--- src/rtl/ft2232_tx_arbiter.sv ---
`default_nettype none
// +-----------------------------------------------------------------------------+
// | ft2232_tx_arbiter: two-requester packet arbiter feeding the FT2232 TX FIFO. |
// | Define AUDIO_PRIORITY_EN for fixed req0 priority (default: round-robin).    |
// | Revision: 1.0                                                               |
// +-----------------------------------------------------------------------------+
module ft2232_tx_arbiter #(
    parameter int MAX_PKT_BYTES = 256
) (
    input  logic       clk_i,
    input  logic       reset_i,
    input  logic       req0_valid_i,
    input  logic [7:0] req0_data_i,
    input  logic       req0_last_i,
    output logic       req0_ready_o,
    input  logic       req1_valid_i,
    input  logic [7:0] req1_data_i,
    input  logic       req1_last_i,
    output logic       req1_ready_o,
    output logic       tx_valid_o,
    output logic [7:0] tx_data_o,
    output logic       tx_last_o,
    input  logic       tx_ready_i,
    output logic [1:0] grant_o,
    output logic       overrun_o
);

    localparam int             CW        = 16;
    localparam logic [CW-1:0]  C_MAX_CNT = CW'(MAX_PKT_BYTES);

    localparam logic [1:0] ST_IDLE   = 2'd0;
    localparam logic [1:0] ST_GRANT0 = 2'd1;
    localparam logic [1:0] ST_GRANT1 = 2'd2;

    logic [1:0]    state_q, state_d;
    logic [CW-1:0] cnt_q, cnt_d;
    logic          last1_q, last1_d;   // 1 when req1 was the last requester served
    logic          overrun_q, overrun_d;

    logic          w_xfer;
    logic          w_tie_pick0;
    logic [CW-1:0] w_cnt_inc;

    always_comb begin
        tx_valid_o   = 1'b0;
        tx_data_o    = 8'h00;
        tx_last_o    = 1'b0;
        req0_ready_o = 1'b0;
        req1_ready_o = 1'b0;
        grant_o      = 2'b00;
        case (state_q)
            ST_GRANT0: begin
                tx_valid_o   = req0_valid_i;
                tx_data_o    = req0_data_i;
                tx_last_o    = req0_last_i;
                req0_ready_o = tx_ready_i;
                grant_o      = 2'b01;
            end
            ST_GRANT1: begin
                tx_valid_o   = req1_valid_i;
                tx_data_o    = req1_data_i;
                tx_last_o    = req1_last_i;
                req1_ready_o = tx_ready_i;
                grant_o      = 2'b10;
            end
            default: ;
        endcase
    end

    assign w_xfer    = tx_valid_o & tx_ready_i;
    assign w_cnt_inc = cnt_q + 1'b1;
    assign overrun_o = overrun_q;

`ifdef AUDIO_PRIORITY_EN
    assign w_tie_pick0 = 1'b1;
`else
    assign w_tie_pick0 = last1_q;
`endif

    always_comb begin
        state_d   = state_q;
        cnt_d     = cnt_q;
        last1_d   = last1_q;
        overrun_d = overrun_q;
        case (state_q)
            ST_IDLE: begin
                cnt_d = '0;
                if (req0_valid_i && (!req1_valid_i || w_tie_pick0))
                    state_d = ST_GRANT0;
                else if (req1_valid_i)
                    state_d = ST_GRANT1;
            end
            ST_GRANT0, ST_GRANT1: begin
                if (w_xfer) begin
                    cnt_d = w_cnt_inc;
                    // A packet ends on its last byte, or is cut off at the size limit.
                    if (tx_last_o || (w_cnt_inc == C_MAX_CNT)) begin
                        state_d = ST_IDLE;
                        last1_d = (state_q == ST_GRANT1);
                        if (!tx_last_o)
                            overrun_d = 1'b1;
                    end
                end
            end
            default: state_d = ST_IDLE;
        endcase
    end

    always_ff @(posedge clk_i or posedge reset_i) begin
        if (reset_i) begin
            state_q   <= ST_IDLE;
            cnt_q     <= '0;
            last1_q   <= 1'b1;
            overrun_q <= 1'b0;
        end else begin
            state_q   <= state_d;
            cnt_q     <= cnt_d;
            last1_q   <= last1_d;
            overrun_q <= overrun_d;
        end
    end

endmodule
`default_nettype wire

--- config.mk ---
export PLATFORM = ihp-sg13g2
export DESIGN_NAME = ft2232_tx_arbiter
export DESIGN_NICKNAME = d
export VERILOG_FILES = /design/src/rtl/ft2232_tx_arbiter.sv
export SDC_FILE = /design/constraint.sdc
export NUM_CORES = 1
export LEC_CHECK = 0
export ABC_AREA = 1
export BUFFER_PORTS_ARGS = -buffer_cell sg13g2_buf_2
export CORE_MARGIN = 20
export CORE_UTILIZATION = 55
export DETAILED_ROUTE_END_ITERATION = 7
export PLACE_DENSITY = 0.86
export REMOVE_ABC_BUFFERS = 1
export SETUP_SLACK_MARGIN = 0.3
export SLEW_MARGIN = 20
export SYNTH_ARGS = -nofsm -noshare
export SYNTH_HDL_FRONTEND = slang
export SYNTH_SLANG_ARGS = --single-unit
--- constraint.sdc ---
create_clock -name clk_i -period 4.4 [get_ports clk_i]
set_clock_uncertainty 0.2 [all_clocks]
set_input_delay 0.66 -clock clk_i [delete_from_list [all_inputs] [get_ports clk_i]]
set_output_delay 0.66 -clock clk_i [all_outputs]
set_load 0.01 [all_outputs]
# == Word level (Yosys, flattened, before mapping) ==
# Index checks and enable logic that the tools add are counted.
# totals
regBits,20
out_inout_bits,15
word_cells,37
# classes
add_sub_neg,1
n_eq_ne,6
muxes,13
n_bitwise,2
reduce_logical,11
# ops
cell,n
16-bit one-hot mux with 2 select lines,1
"16-bit by 1-bit adder with 16-bit output, second input constant",1
"16-bit by 9-bit == test with 1-bit output, second input constant",1
16-bit 2-to-1 mux,1
8-bit one-hot mux with 2 select lines,1
2-bit 2-to-1 mux,4
2-bit one-hot mux with 2 select lines,2
3-bit AND reduction,2
"2-bit inequality test, second input constant",2
1-bit one-hot mux with 2 select lines,2
4-bit AND reduction,1
"3-bit inequality test, second input constant",1
"2-bit by 1-bit == test with 1-bit output, second input constant",1
"2-bit == test, second input constant",1
2-bit zero test,1
1-bit logical OR,2
1-bit 2-to-1 mux,2
2-bit AND reduction,1
2-bit nonzero test,1
2-bit OR reduction,1
1-bit AND,1
1-bit logical AND,1
1-bit zero test,1
1-bit NOT,1

# == Depth between registers and ports, before layout ==
# Gate-level depths: netlist of the first run.
# depth
word_depth,6
ltp_mapped,18

# == Worst setup path after synthesis of the first run ==
# No wires, ideal clock.
# synth_timing
path_kind,input to register
startpoint,input req1_valid_i
endpoint,register cnt_q[10]
setup_ns,0.121
arrival_time_ns,1.533
required_time_ns,4.079
path_slack_ns,2.546
path_stages,9
path_buffers,0
path_cell_list,inv_1 o21ai_1 nand2_1 inv_2 nor2_2 inv_2 nand4_1 xnor2_1 nor2_1
# synth_via
elab_chain_len,4
# synth_lines
item,line,source
from (decl),16,"input logic req1_valid_i,"
1-bit one-hot mux with 2 select lines,51,case (state_q)
via tx_valid_o,20,"output logic tx_valid_o,"
1-bit AND,70,assign w_xfer = tx_valid_o & tx_ready_i;
2-bit inequality test (no line),--,
2-bit AND reduction (no line),--,
to (signal assigned),117,cnt_q <= cnt_d;
to (decl),36,"logic [CW-1:0] cnt_q, cnt_d;"
# The timed path passes the listed nets, and every way through them passes these cells.
# A chain may end at the register's enable or synchronous reset.

# == Worst setup path after layout of the first run ==
# layout_timing
startpoint,register state_q[1]
endpoint,output tx_data_o[3]
# layout_via
elab_chain_len,2
elab_cells_between_ends,3
cone_classes,2 x eq/ne; 1 x mux
# layout_lines
item,line,source
from (decl),35,"logic [1:0] state_q, state_d;"
from (signal assigned),116,state_q <= state_d;
2-bit == test or 2-bit by 1-bit == test with 1-bit output (tied branches),51,
8-bit one-hot mux with 2 select lines (*),51,
to (decl),21,"output logic [7:0] tx_data_o,"
# Mark *: on every way between the ends. The rest lies on a longest branch, timed or not.

==> results of run 1 <==
==> worst paths after layout <==
kind / startpoint / to
max in group asynchronous: reset_i / overrun_o
min reg2reg: overrun_o / overrun_o
max: state_q[1] / tx_data_o[3]
min in group asynchronous: reset_i / last1_q
min: overrun_o / overrun_o
max reg2reg: cnt_q[0] / state_q[0]
==> cell families (layout without fill, tap and decap cells) <==
family,after synthesis,in the layout,share of synthesized area
buf+inv,34,80,0.0926
compound gates,28,28,0.119
xor+xnor,4,4,0.0267
flops,20,20,0.450
simple gates,79,79,0.311
==> layer usage <==
| layer | GRT usage | wire length, um |
|---|---|---|
| Metal5 | 0 | 0 |
| Metal4 | 0 | 119 |
| Metal3 | 0.0800 | 1560 |
| Metal2 | 0.185 | 2910 |
==> through the flow <==
stage / utilization / cell area, um^2 / cells / worst slack [ns] / power, mW
CTS: 0.729 / 2580 / 211 / 2.40 / 0.509
detailed placement: 0.716 / 2530 / 206 / 2.44 / 0.450
floorplan: - / 2150 / 163 / 2.54 / 0.379
finish: 0.729 / 2580 / 211 / 2.40 / 0.507
global placement: 0.716 / 2530 / 206 / 2.51 / 0.444
global route: 0.729 / 2580 / 211 / 2.25 / 0.534
==> power by group <==
| group | internal, mW | switching, mW |
|---|---|---|
| clock network | 0.0226 | 0.0381 |
| registers | 0.271 | 0.0109 |
| logic | 0.0588 | 0.105 |
| total | 0.352 | 0.154 |
==> layout make-up <==
class | instances | area [um^2]
multi-input cells | 111 | 994
flip-flops and latches | 20 | 980
fillers | 175 | 960
repair buffers | 43 | 379
inverters | 32 | 180
clock buffers | 5 | 45.4
==> registers in the layout (all words and copies together) (netlist names) <==
signal	flops
cnt_q	16
last1_q	1
overrun_o	1
state_q	2
==> placed cells by master (no fill, tap or decap), drive strengths merged <==
cell type / count
dfrbpq: 20
inv: 32
and3: 1
nand2b: 2
nor2: 17
a22oi: 1
a21o: 1
xnor2: 4
nor3: 8
nor2b: 1
nor4: 1
a21oi: 7
nand4: 4
buf: 48
nand2: 38
nand3: 7
o21ai: 19
==> flow_metrics.py, run 1 <==
metrics = {
    "run_status": {
        "outcome": "completed",
    },
    "clock_network": {
        "cts_resized": 0,
        "numCtsBuffers": 5,
        "postCtsSetupBuffers": 0,
        "root_buffer": "buf_2",
        "cts_sinks": 20,
        "clockBufferDepth": 2,
        "cts_max_level": 2,
        "clkTransAtPathRegs_ns": 0.06,
        "clk_latency_ns": 0.19,
        "cts_tree": "done",
        "hold_buffers": 0,
    },
    "timing": {
        "grt_setup_unrepaired": "no",
        "drv_fanout": 0,
        "slew_viol_final": 0,
        "hold-worst-slack_ns": 0.0844,
        "slew_headroom": 0.906,
        "setup_violations": 0,
        "worstMarginPinSlew_ns": 0.236,
        "max_freq_mhz": 500,
        "post-route-period-util": 0.455,
        "timing.setup.tns_ns": 0,
        "final_hold_viol_count": 0,
        "period_minus_slack_ns": 2.00,
    },
    "critical_path": {
        "cp_slowest_cell": "dfrbpq_1",
        "cp.depth": 6,
        "required_ns": 3.54,
        "cp_cell_sequence": "inv_1 -> nor2_1 -> inv_1 -> buf_1 -> o21ai_1 -> buf_2",
        "path_class": "reg2out",
        "reg2reg_depth": 14,
        "cpPeakStageDelay_ns": 0.22,
        "crit_top_cell": "inv_1",
        "start_kind": "flip-flop",
        "cp_max_fo": 7,
        "path_buf_inv": 4,
        "reg2reg_setup_slack_ns": 2.48,
        "cp.arrival_ns": 1.14,
        "cp-end-kind": "primary output",
        "cpLargestDelayFamily": "buffers and inverters",
    },
    "finish": {
        "drive_above_1_share": 0.261,
        "antenna_cells": 0,
        "final_nets": 236,
        "area_delta_synth_final_pct": 18.5,
    },
    "detailed_routing": {
        "drcViolationCount": 0,
        "wirelength_mm": 4.59,
        "vias_per_cell": 5.70,
        "dr_total_vias": 1203,
        "wire_per_inst_um": 21.8,
        "ant_nets": 0,
        "dr.pass1.iters": 4,
        "drtIter0Drc": 75,
    },
    "die": {
        "num_rows": 15,
        "dieArea_mm2": 0.0106,
        "die_height_um": 103,
        "tapCellCount": 0,
        "initial_core_util": 0.615,
        "core_mm2": 0.00354,
        "num_io_pins": 38,
        "die_x_um": 103,
    },
    "min_path": {
        "hold_path_class": "reg2reg",
        "hold-path-cell-count": 1,
    },
    "grt": {
        "grt_pass1_vias": 1155,
        "grt_max_degree": 9,
        "grt_pass1_wl_mm": 7.25,
        "antenna_found_initial": 0,
        "grt_remaining_overflow": 0,
        "grt_usage": 0.0626,
    },
    "yosys": {
        "yosysMostFrequentCell": "nand2_1",
        "yosys_register_bits": 20,
        "synthCells": 165,
        "yosys-top-cells-count": "33 x nand2_1, 29 x inv_1, 20 x dfrbpq_1",
        "synthTopCellsByArea": "dfrbpq_1 45%, nand2_1 11%, o21ai_1 7.9%, inv_1 7.3%, nor2_1 5.0%",
        "synth_top_flop_cell": "dfrbpq_1",
        "avgSynthCellArea_um2": 13.2,
        "synthesis.area_mm2": 0.00218,
        "synth_cell_types": 22,
        "yosysSeqAreaShare": 0.450,
        "synth.top_cell.area_share": 0.450,
        "yosys_warnings": 1,
        "synth_top_area_cell": "dfrbpq_1",
    },
    "power_and_ir_drop": {
        "peakVddDrop_mv": 2.26,
        "power.leakage_nw": 71.8,
        "power_density_mw_per_mm2": 196,
    },
    "place": {
        "io_buffer_count": 37,
        "gp_congestion": 0.502,
        "hpwlAfterDp_mm": 3.88,
    },
    "job": {
        "maxCapViolCount": 0,
    },
}
(Power assumes the default switching activity.)
==> run 2: changes to the inputs <==
Settings changed: ABC_AREA 1 to 0, CORE_UTILIZATION 55 to 49, PLACE_DENSITY 0.86 to 0.8.
Clock period 4.4 ns to 1.71 ns, I/O delays scaled along.
==> run 2 against run 1 <==
Cell area is 17% higher. Sequential power grew to 2.7 times the previous value. Clock power grew to 3.5 times the previous value. Critical endpoint is now cnt_q[5].
==> flow_metrics.py, run 2 <==
metrics = {
    "run_status": {
        "outcome": "completed",
    },
    "die": {
        "die_height_um": 110,
        "core_mm2": 0.00447,
        "initial_core_util": 0.539,
        "num_rows": 17,
        "tapCellCount": 0,
        "num_io_pins": 38,
        "die_x_um": 110,
        "dieArea_mm2": 0.0121,
    },
    "place": {
        "dp.cells": 207,
        "gp_congestion": 0.468,
        "io_buffer_count": 37,
        "placed_area_mm2": 0.00274,
        "hpwlAfterDp_mm": 4.70,
    },
    "timing": {
        "worstMarginPinSlew_ns": 0.310,
        "drv_fanout": 0,
        "setup_violations": 0,
        "slew_headroom": 0.876,
        "grt_setup_unrepaired": "yes",
        "slew_viol_final": 0,
        "post-route-period-util": 0.835,
        "final_hold_viol_count": 0,
        "period_minus_slack_ns": 1.43,
        "max_freq_mhz": 700,
        "timing.setup.tns_ns": 0,
    },
    "yosys": {
        "synth_top_flop_cell": "dfrbpq_1",
        "synthesis.area_mm2": 0.00241,
        "synth.top_cell.area_share": 0.407,
        "yosysSeqAreaShare": 0.407,
        "yosysMostFrequentCell": "inv_1",
        "yosys-top-cells-count": "22 x inv_1, 20 x dfrbpq_1, 13 x a22oi_1",
        "avgSynthCellArea_um2": 14.5,
        "yosys_register_bits": 20,
        "synthCells": 166,
        "synth_top_area_cell": "dfrbpq_1",
        "yosys_warnings": 1,
        "synth_cell_types": 26,
        "synthTopCellsByArea": "dfrbpq_1 41%, a22oi_1 5.9%, inv_1 5.0%, a21oi_1 4.1%, o21ai_1 4.1%",
    },
    "detailed_routing": {
        "highest_layer": "Metal5",
        "vias_per_cell": 6.81,
        "dr.pass1.iters": 4,
        "drtIter0Drc": 199,
        "dr_total_vias": 1580,
        "drt-metal2-wl_mm": 3.49,
        "drcViolationCount": 0,
        "ant_nets": 0,
        "wl_metal4_um": 712,
        "dr_wl_metal3_mm": 2.22,
        "wire_per_inst_um": 28.0,
        "wirelength_mm": 6.50,
    },
    "critical_path": {
        "r2r-end": "cnt_q[5]",
        "r2r_start": "state_q[0]",
        "reg2reg_setup_slack_ns": 0.28,
        "crit_end": "cnt_q[5]",
        "required_ns": 1.55,
        "cp_max_fo": 6,
        "cp-end-kind": "flip-flop",
        "reg2reg_depth": 6,
        "path_class": "reg2reg",
        "timing.critical_path.from": "state_q[0]",
        "cp.arrival_ns": 1.27,
        "start_kind": "flip-flop",
    },
    "finish": {
        "reg.largest.list": "cnt_q (16), state_q (2)",
        "antenna_cells": 0,
        "finish.instance_area_mm2": 0.00302,
        "final_cells": 232,
        "drive_above_1_share": 0.246,
        "largest_register_ffs": 16,
        "layout_common_cells": "40 x buf_2, 25 x buf_1, 22 x inv_1, 18 x dfrbpq_1, 13 x a22oi_1",
        "final_common_cell": "buf_2",
        "final_nets": 257,
        "regMostFlops": "cnt_q",
        "area_delta_synth_final_pct": 25.5,
    },
    "grt": {
        "grt_max_degree": 9,
        "antenna_found_initial": 0,
        "grt_pass1_vias": 1407,
        "grt_usage": 0.0712,
        "grt_pass1_wl_mm": 9.50,
        "grt_remaining_overflow": 0,
    },
    "clock_network": {
        "hold_buffers": 0,
        "cts_tree": "done",
        "numCtsBuffers": 5,
        "clockBufferDepth": 2,
        "clk_latency_ns": 0.19,
        "root_buffer": "buf_4",
        "cts_sinks": 20,
        "clkTransAtPathRegs_ns": 0.05,
        "cts_max_level": 2,
    },
    "job": {
        "maxCapViolCount": 0,
    },
    "power_and_ir_drop": {
        "total_power_mw": 1.59,
        "peakVddDrop_mv": 4.54,
        "power_density_mw_per_mm2": 526,
        "power.leakage_nw": 111,
    },
    "min_path": {
        "hold_path_class": "in2reg",
    },
}
run 2: changes by cell type after synthesis, sizes merged, moves of 7 or more:
cell,before,now
nand2,38,10
nand3b,0,7
and2,0,8
inv,32,22
o21ai,19,11
a22oi,1,13
nor2,17,9
run 2: per-stage QoR:
| step | utilization | hold slack, ns | worst slack, ns |
|---|---|---|---|
| floorplan | - | 0.0880 | 0.189 |
| finish | 0.676 | 0.0894 | 0.281 |
| CTS | 0.642 | 0.0689 | 0.312 |
| global placement | 0.613 | 0.0730 | 0.313 |
| global route | 0.676 | 0.0844 | 0.244 |
| detailed placement | 0.613 | 0.0798 | 0.237 |
run 2: worst min-delay path by stage:
stage / start / to / slack, ns / depth (start not counted)
after floorplan: cnt_q[14] / cnt_q[14] / 0.09 / 2
after global placement: overrun_o / overrun_o / 0.07 / 1
after detailed placement: overrun_o / overrun_o / 0.08 / 1
after CTS: req1_last_i / state_q[1] / 0.07 / 3
after global routing: req1_last_i / state_q[1] / 0.08 / 3
final: req1_last_i / state_q[1] / 0.09 / 3
run 2: final cells by class:
cell class | instances | area, um^2
Fill cell | 209 | 1450
Inverter | 22 | 120
Sequential cell | 20 | 983
Multi-Input combinational cell | 117 | 1240
Timing Repair Buffer | 68 | 606
Clock buffer | 5 | 72.6
run 2: per-layer routing:
layer   global-route usage  vias to the layer above
Metal1                   -                      741
Metal4             0.00707                        8
Metal2               0.200                      703
Metal3              0.0925                      128
Metal5                   0                        -
run 2: timing repair:
item,4_1_cts,5_1_grt
pin swaps,2,5
setup buffers,6,14
endpoints found under the setup margin,17,22
resized for setup,6,7
run 2: critical path, stage by stage, from the launching register on:
cell and delay, ns:
dfrbpq_2 0.21, buf_1 0.09, nand3b_1 0.21, a21oi_2 0.16, buf_2 0.13, nand4_1 0.11
a221oi_1 0.17
run 2: logic make-up (layout without fill, tap and decap cells):
| logic type | after synthesis | count (layout) | synth area share |
|---|---|---|---|
| AND/OR/NAND/NOR | 68 | 68 | 0.279 |
| AO/OA/AOI/OAI | 44 | 44 | 0.192 |
| buffers and inverters | 29 | 95 | 0.0851 |
| flip-flops | 20 | 20 | 0.407 |
| multiplexers | 5 | 5 | 0.0377 |
run 2: power breakdown:
part	internal, mW	total (mW)	switching [mW]
logic	0.275	0.617	0.342
registers	0.709	0.760	0.0510
clock network	0.108	0.214	0.106
total	1.09	1.59	0.499
==> run 3: changes to the inputs <==
Settings changed: ABC_AREA 0 to 1, CORE_UTILIZATION 49 to 52, PLACE_DENSITY 0.8 to 0.82.
Clock period 1.71 ns to 1.4 ns, I/O delays scaled along.
==> run 3 against run 2 <==
The run now ends with negative setup slack unresolved. Die area shrank 9.6%. Cell area increased by 18%. Non-clock buffer count is 43 higher. Register-to-register slack got worse by 0.86 ns. Via count grew 13%. Sequential power grew 17%. Hold slack got worse by 0.0066 ns. Clock power shrank 2%. First-iteration DRC count rose by 5.5%. Largest cell class is now buffers. Highest routed layer unchanged.
==> flow_metrics.py, run 3 (synthesis gave the netlist of run 1 again) <==
metrics = {
    "run_status": {
        "outcome": "complete, but fails checks",
        "violations": "negative setup slack",
    },
    "finish": {
        "layout_common_cells": "51 x buf_1, 50 x buf_2, 25 x inv_1, 21 x nand2_1, 19 x o21ai_1",
        "reg.largest.list": "cnt_q (16), state_q (2)",
        "area_delta_synth_final_pct": 63.6,
        "regMostFlops": "cnt_q",
        "antenna_cells": 0,
        "final_common_cell": "buf_1",
        "drive_above_1_share": 0.412,
        "largest_register_ffs": 16,
        "finish.instance_area_mm2": 0.00356,
        "nFillCells": 87,
        "final_nets": 304,
    },
    "critical_path": {
        "cp.arrival_ns": 1.86,
        "cp_cell_sequence": "nand2_2 -> nor3_2 -> nand3_1 -> nor3_2 -> nand4_1 -> buf_2 -> xnor2_1 -> nor2_2 -> nand2_2 -> nand2_2 -> nand2_2 -> nand2_2 -> nand2_2 -> nand2_2 -> nand2_1",
        "reg2reg_setup_slack_ns": -0.58,
        "r2r-end": "state_q[0]",
        "cpPeakStageDelay_ns": 0.23,
        "reg2reg_depth": 15,
        "cp_slowest_cell": "dfrbpq_1",
        "path_class": "reg2reg",
        "start_kind": "flip-flop",
        "crit_top_cell": "nand2_2",
        "required_ns": 1.28,
        "cp-end-kind": "flip-flop",
        "cp_max_fo": 3,
        "r2r_start": "cnt_q[1]",
    },
    "die": {
        "num_io_pins": 38,
        "core_mm2": 0.00389,
        "initial_core_util": 0.559,
        "die_x_um": 105,
        "die_height_um": 105,
        "num_rows": 16,
        "dieArea_mm2": 0.0110,
        "tapCellCount": 0,
    },
    "timing": {
        "grt_setup_unrepaired": "yes",
        "post-route-period-util": 1.41,
        "hold-worst-slack_ns": 0.0828,
        "period_minus_slack_ns": 1.98,
        "slew_viol_final": 0,
        "final_hold_viol_count": 0,
        "worstMarginPinSlew_ns": 0.246,
        "slew_headroom": 0.902,
        "drv_fanout": 0,
        "setup_violations": 25,
        "timing.setup.tns_ns": -4.38,
        "max_freq_mhz": 506,
        "setup_ws_ns": -0.577,
    },
    "grt": {
        "grt_remaining_overflow": 0,
        "grt_pass1_wl_mm": 9.40,
        "grt_max_degree": 9,
        "grt_usage": 0.0773,
        "antenna_found_initial": 0,
        "grt_pass1_vias": 1448,
    },
    "power_and_ir_drop": {
        "power_density_mw_per_mm2": 646,
        "p_sw_frac": 0.328,
        "p_int_mw": 1.54,
        "combPwrFrac": 0.523,
        "total_power_mw": 2.30,
        "pwr-share-clk": 0.091,
        "peakVddDrop_mv": 9.30,
        "p_switching_mw": 0.755,
        "p_seq_frac": 0.386,
        "power.leakage_nw": 63.0,
    },
    "clock_network": {
        "clk_latency_ns": 0.21,
        "cts_tree": "done",
        "clockBufferDepth": 2,
        "numCtsBuffers": 5,
        "root_buffer": "buf_2",
        "cts_sinks": 20,
        "clkTransAtPathRegs_ns": 0.08,
        "cts_max_level": 2,
    },
    "place": {
        "hpwlAfterDp_mm": 3.95,
        "gp_congestion": 0.489,
        "place_ws_ns": -0.313,
        "placed_area_mm2": 0.00281,
        "io_buffer_count": 37,
    },
    "detailed_routing": {
        "dr_wl_metal3_mm": 2.59,
        "wirelength_mm": 7.83,
        "drcViolationCount": 0,
        "drtIter0Drc": 210,
        "dr_total_vias": 1782,
        "dr.pass1.iters": 4,
        "wire_per_inst_um": 28.1,
        "wl_metal4_mm": 1.11,
        "ant_nets": 0,
        "vias_per_cell": 6.39,
        "drt-metal2-wl_mm": 4.12,
    },
    "min_path": {
        "holdPathEnd": "state_q[0]",
        "hold_path_class": "in2reg",
        "holdCritStartpoint": "req0_valid_i",
        "hold-path-cell-count": 5,
    },
    "job": {
        "maxCapViolCount": 0,
    },
}
[run 3: changes by cell type in the layout (fill, tap and decap cells not counted), moves of 7 or more]
cell,previous run,this run
o21ai_1,11,19
nand2_1,10,21
nand3b_1,7,0
buf_8,2,9
and2_1,8,0
a22oi_1,13,1
buf_1,25,51
a21oi_1,11,4
buf_2,40,50
nand2_2,0,17
nor2_2,0,12
[run 3: critical path: cells and delay by family, from the launching register on]
kind,cells,cell delay [ns]
flops,1,0.23
simple gates,13,1.15
buf+inv,1,0.13
xor+xnor,1,0.15
[run 3: stage by stage]
step                      utilization  std cells
final                           0.915        279
after global routing            0.915        279
after global placement          0.722        244
after detailed placement        0.722        244
after floorplan                     -        163
after CTS                       0.792        265
[run 3: worst max-delay path by stage]
stage / from / endpoint / cells past startpoint
6_report: cnt_q[1] / state_q[0] / 15
3_5_place_dp: cnt_q[0] / state_q[0] / 16
2_1_floorplan: state_q[1] / cnt_q[10] / 11
4_1_cts: cnt_q[1] / state_q[0] / 16
5_1_grt: cnt_q[1] / state_q[0] / 17
3_3_place_gp: cnt_q[0] / state_q[1] / 14
[run 3: final cells by class]
type / count / area [um^2] / area share
repair buffers: 111 / 1200 / 0.338
multi-input cells: 111 / 1120 / 0.315
flip-flops and latches: 20 / 987 / 0.277
inverters: 32 / 201 / 0.0566
clock buffers: 5 / 45.4 / 0.0127
[run 3: power groups by stage]
stage | Combinational, mW | Clock (mW) | Sequential, mW
2_1_floorplan | 0.299 | 0 | 0.892
5_1_grt | 1.26 | 0.228 | 0.890
4_1_cts | 0.689 | 0.198 | 0.875
3_5_place_dp | 0.576 | 0 | 0.888
3_3_place_gp | 0.558 | 0 | 0.887
6_report | 1.20 | 0.209 | 0.888
[run 3: what timing repair did]
item | in CTS | in global routing
setup buffers | 15 | 14
setup endpoints to repair | 34 | 34
gates resized for setup | 22 | 54
pin swaps | 10 | 22
endpoints found under the hold margin | 1 | 0
hold buffers | 1 | 0
[run 3: metal layers]
layer / GRT usage / vias to the layer above / part of all wire
Metal1: - / 767 / -
Metal2: 0.228 / 839 / 0.53
Metal3: 0.0990 / 174 / 0.33
Metal4: 0.000909 / 2 / 0.14
Metal5: 0 / - / 0.0017
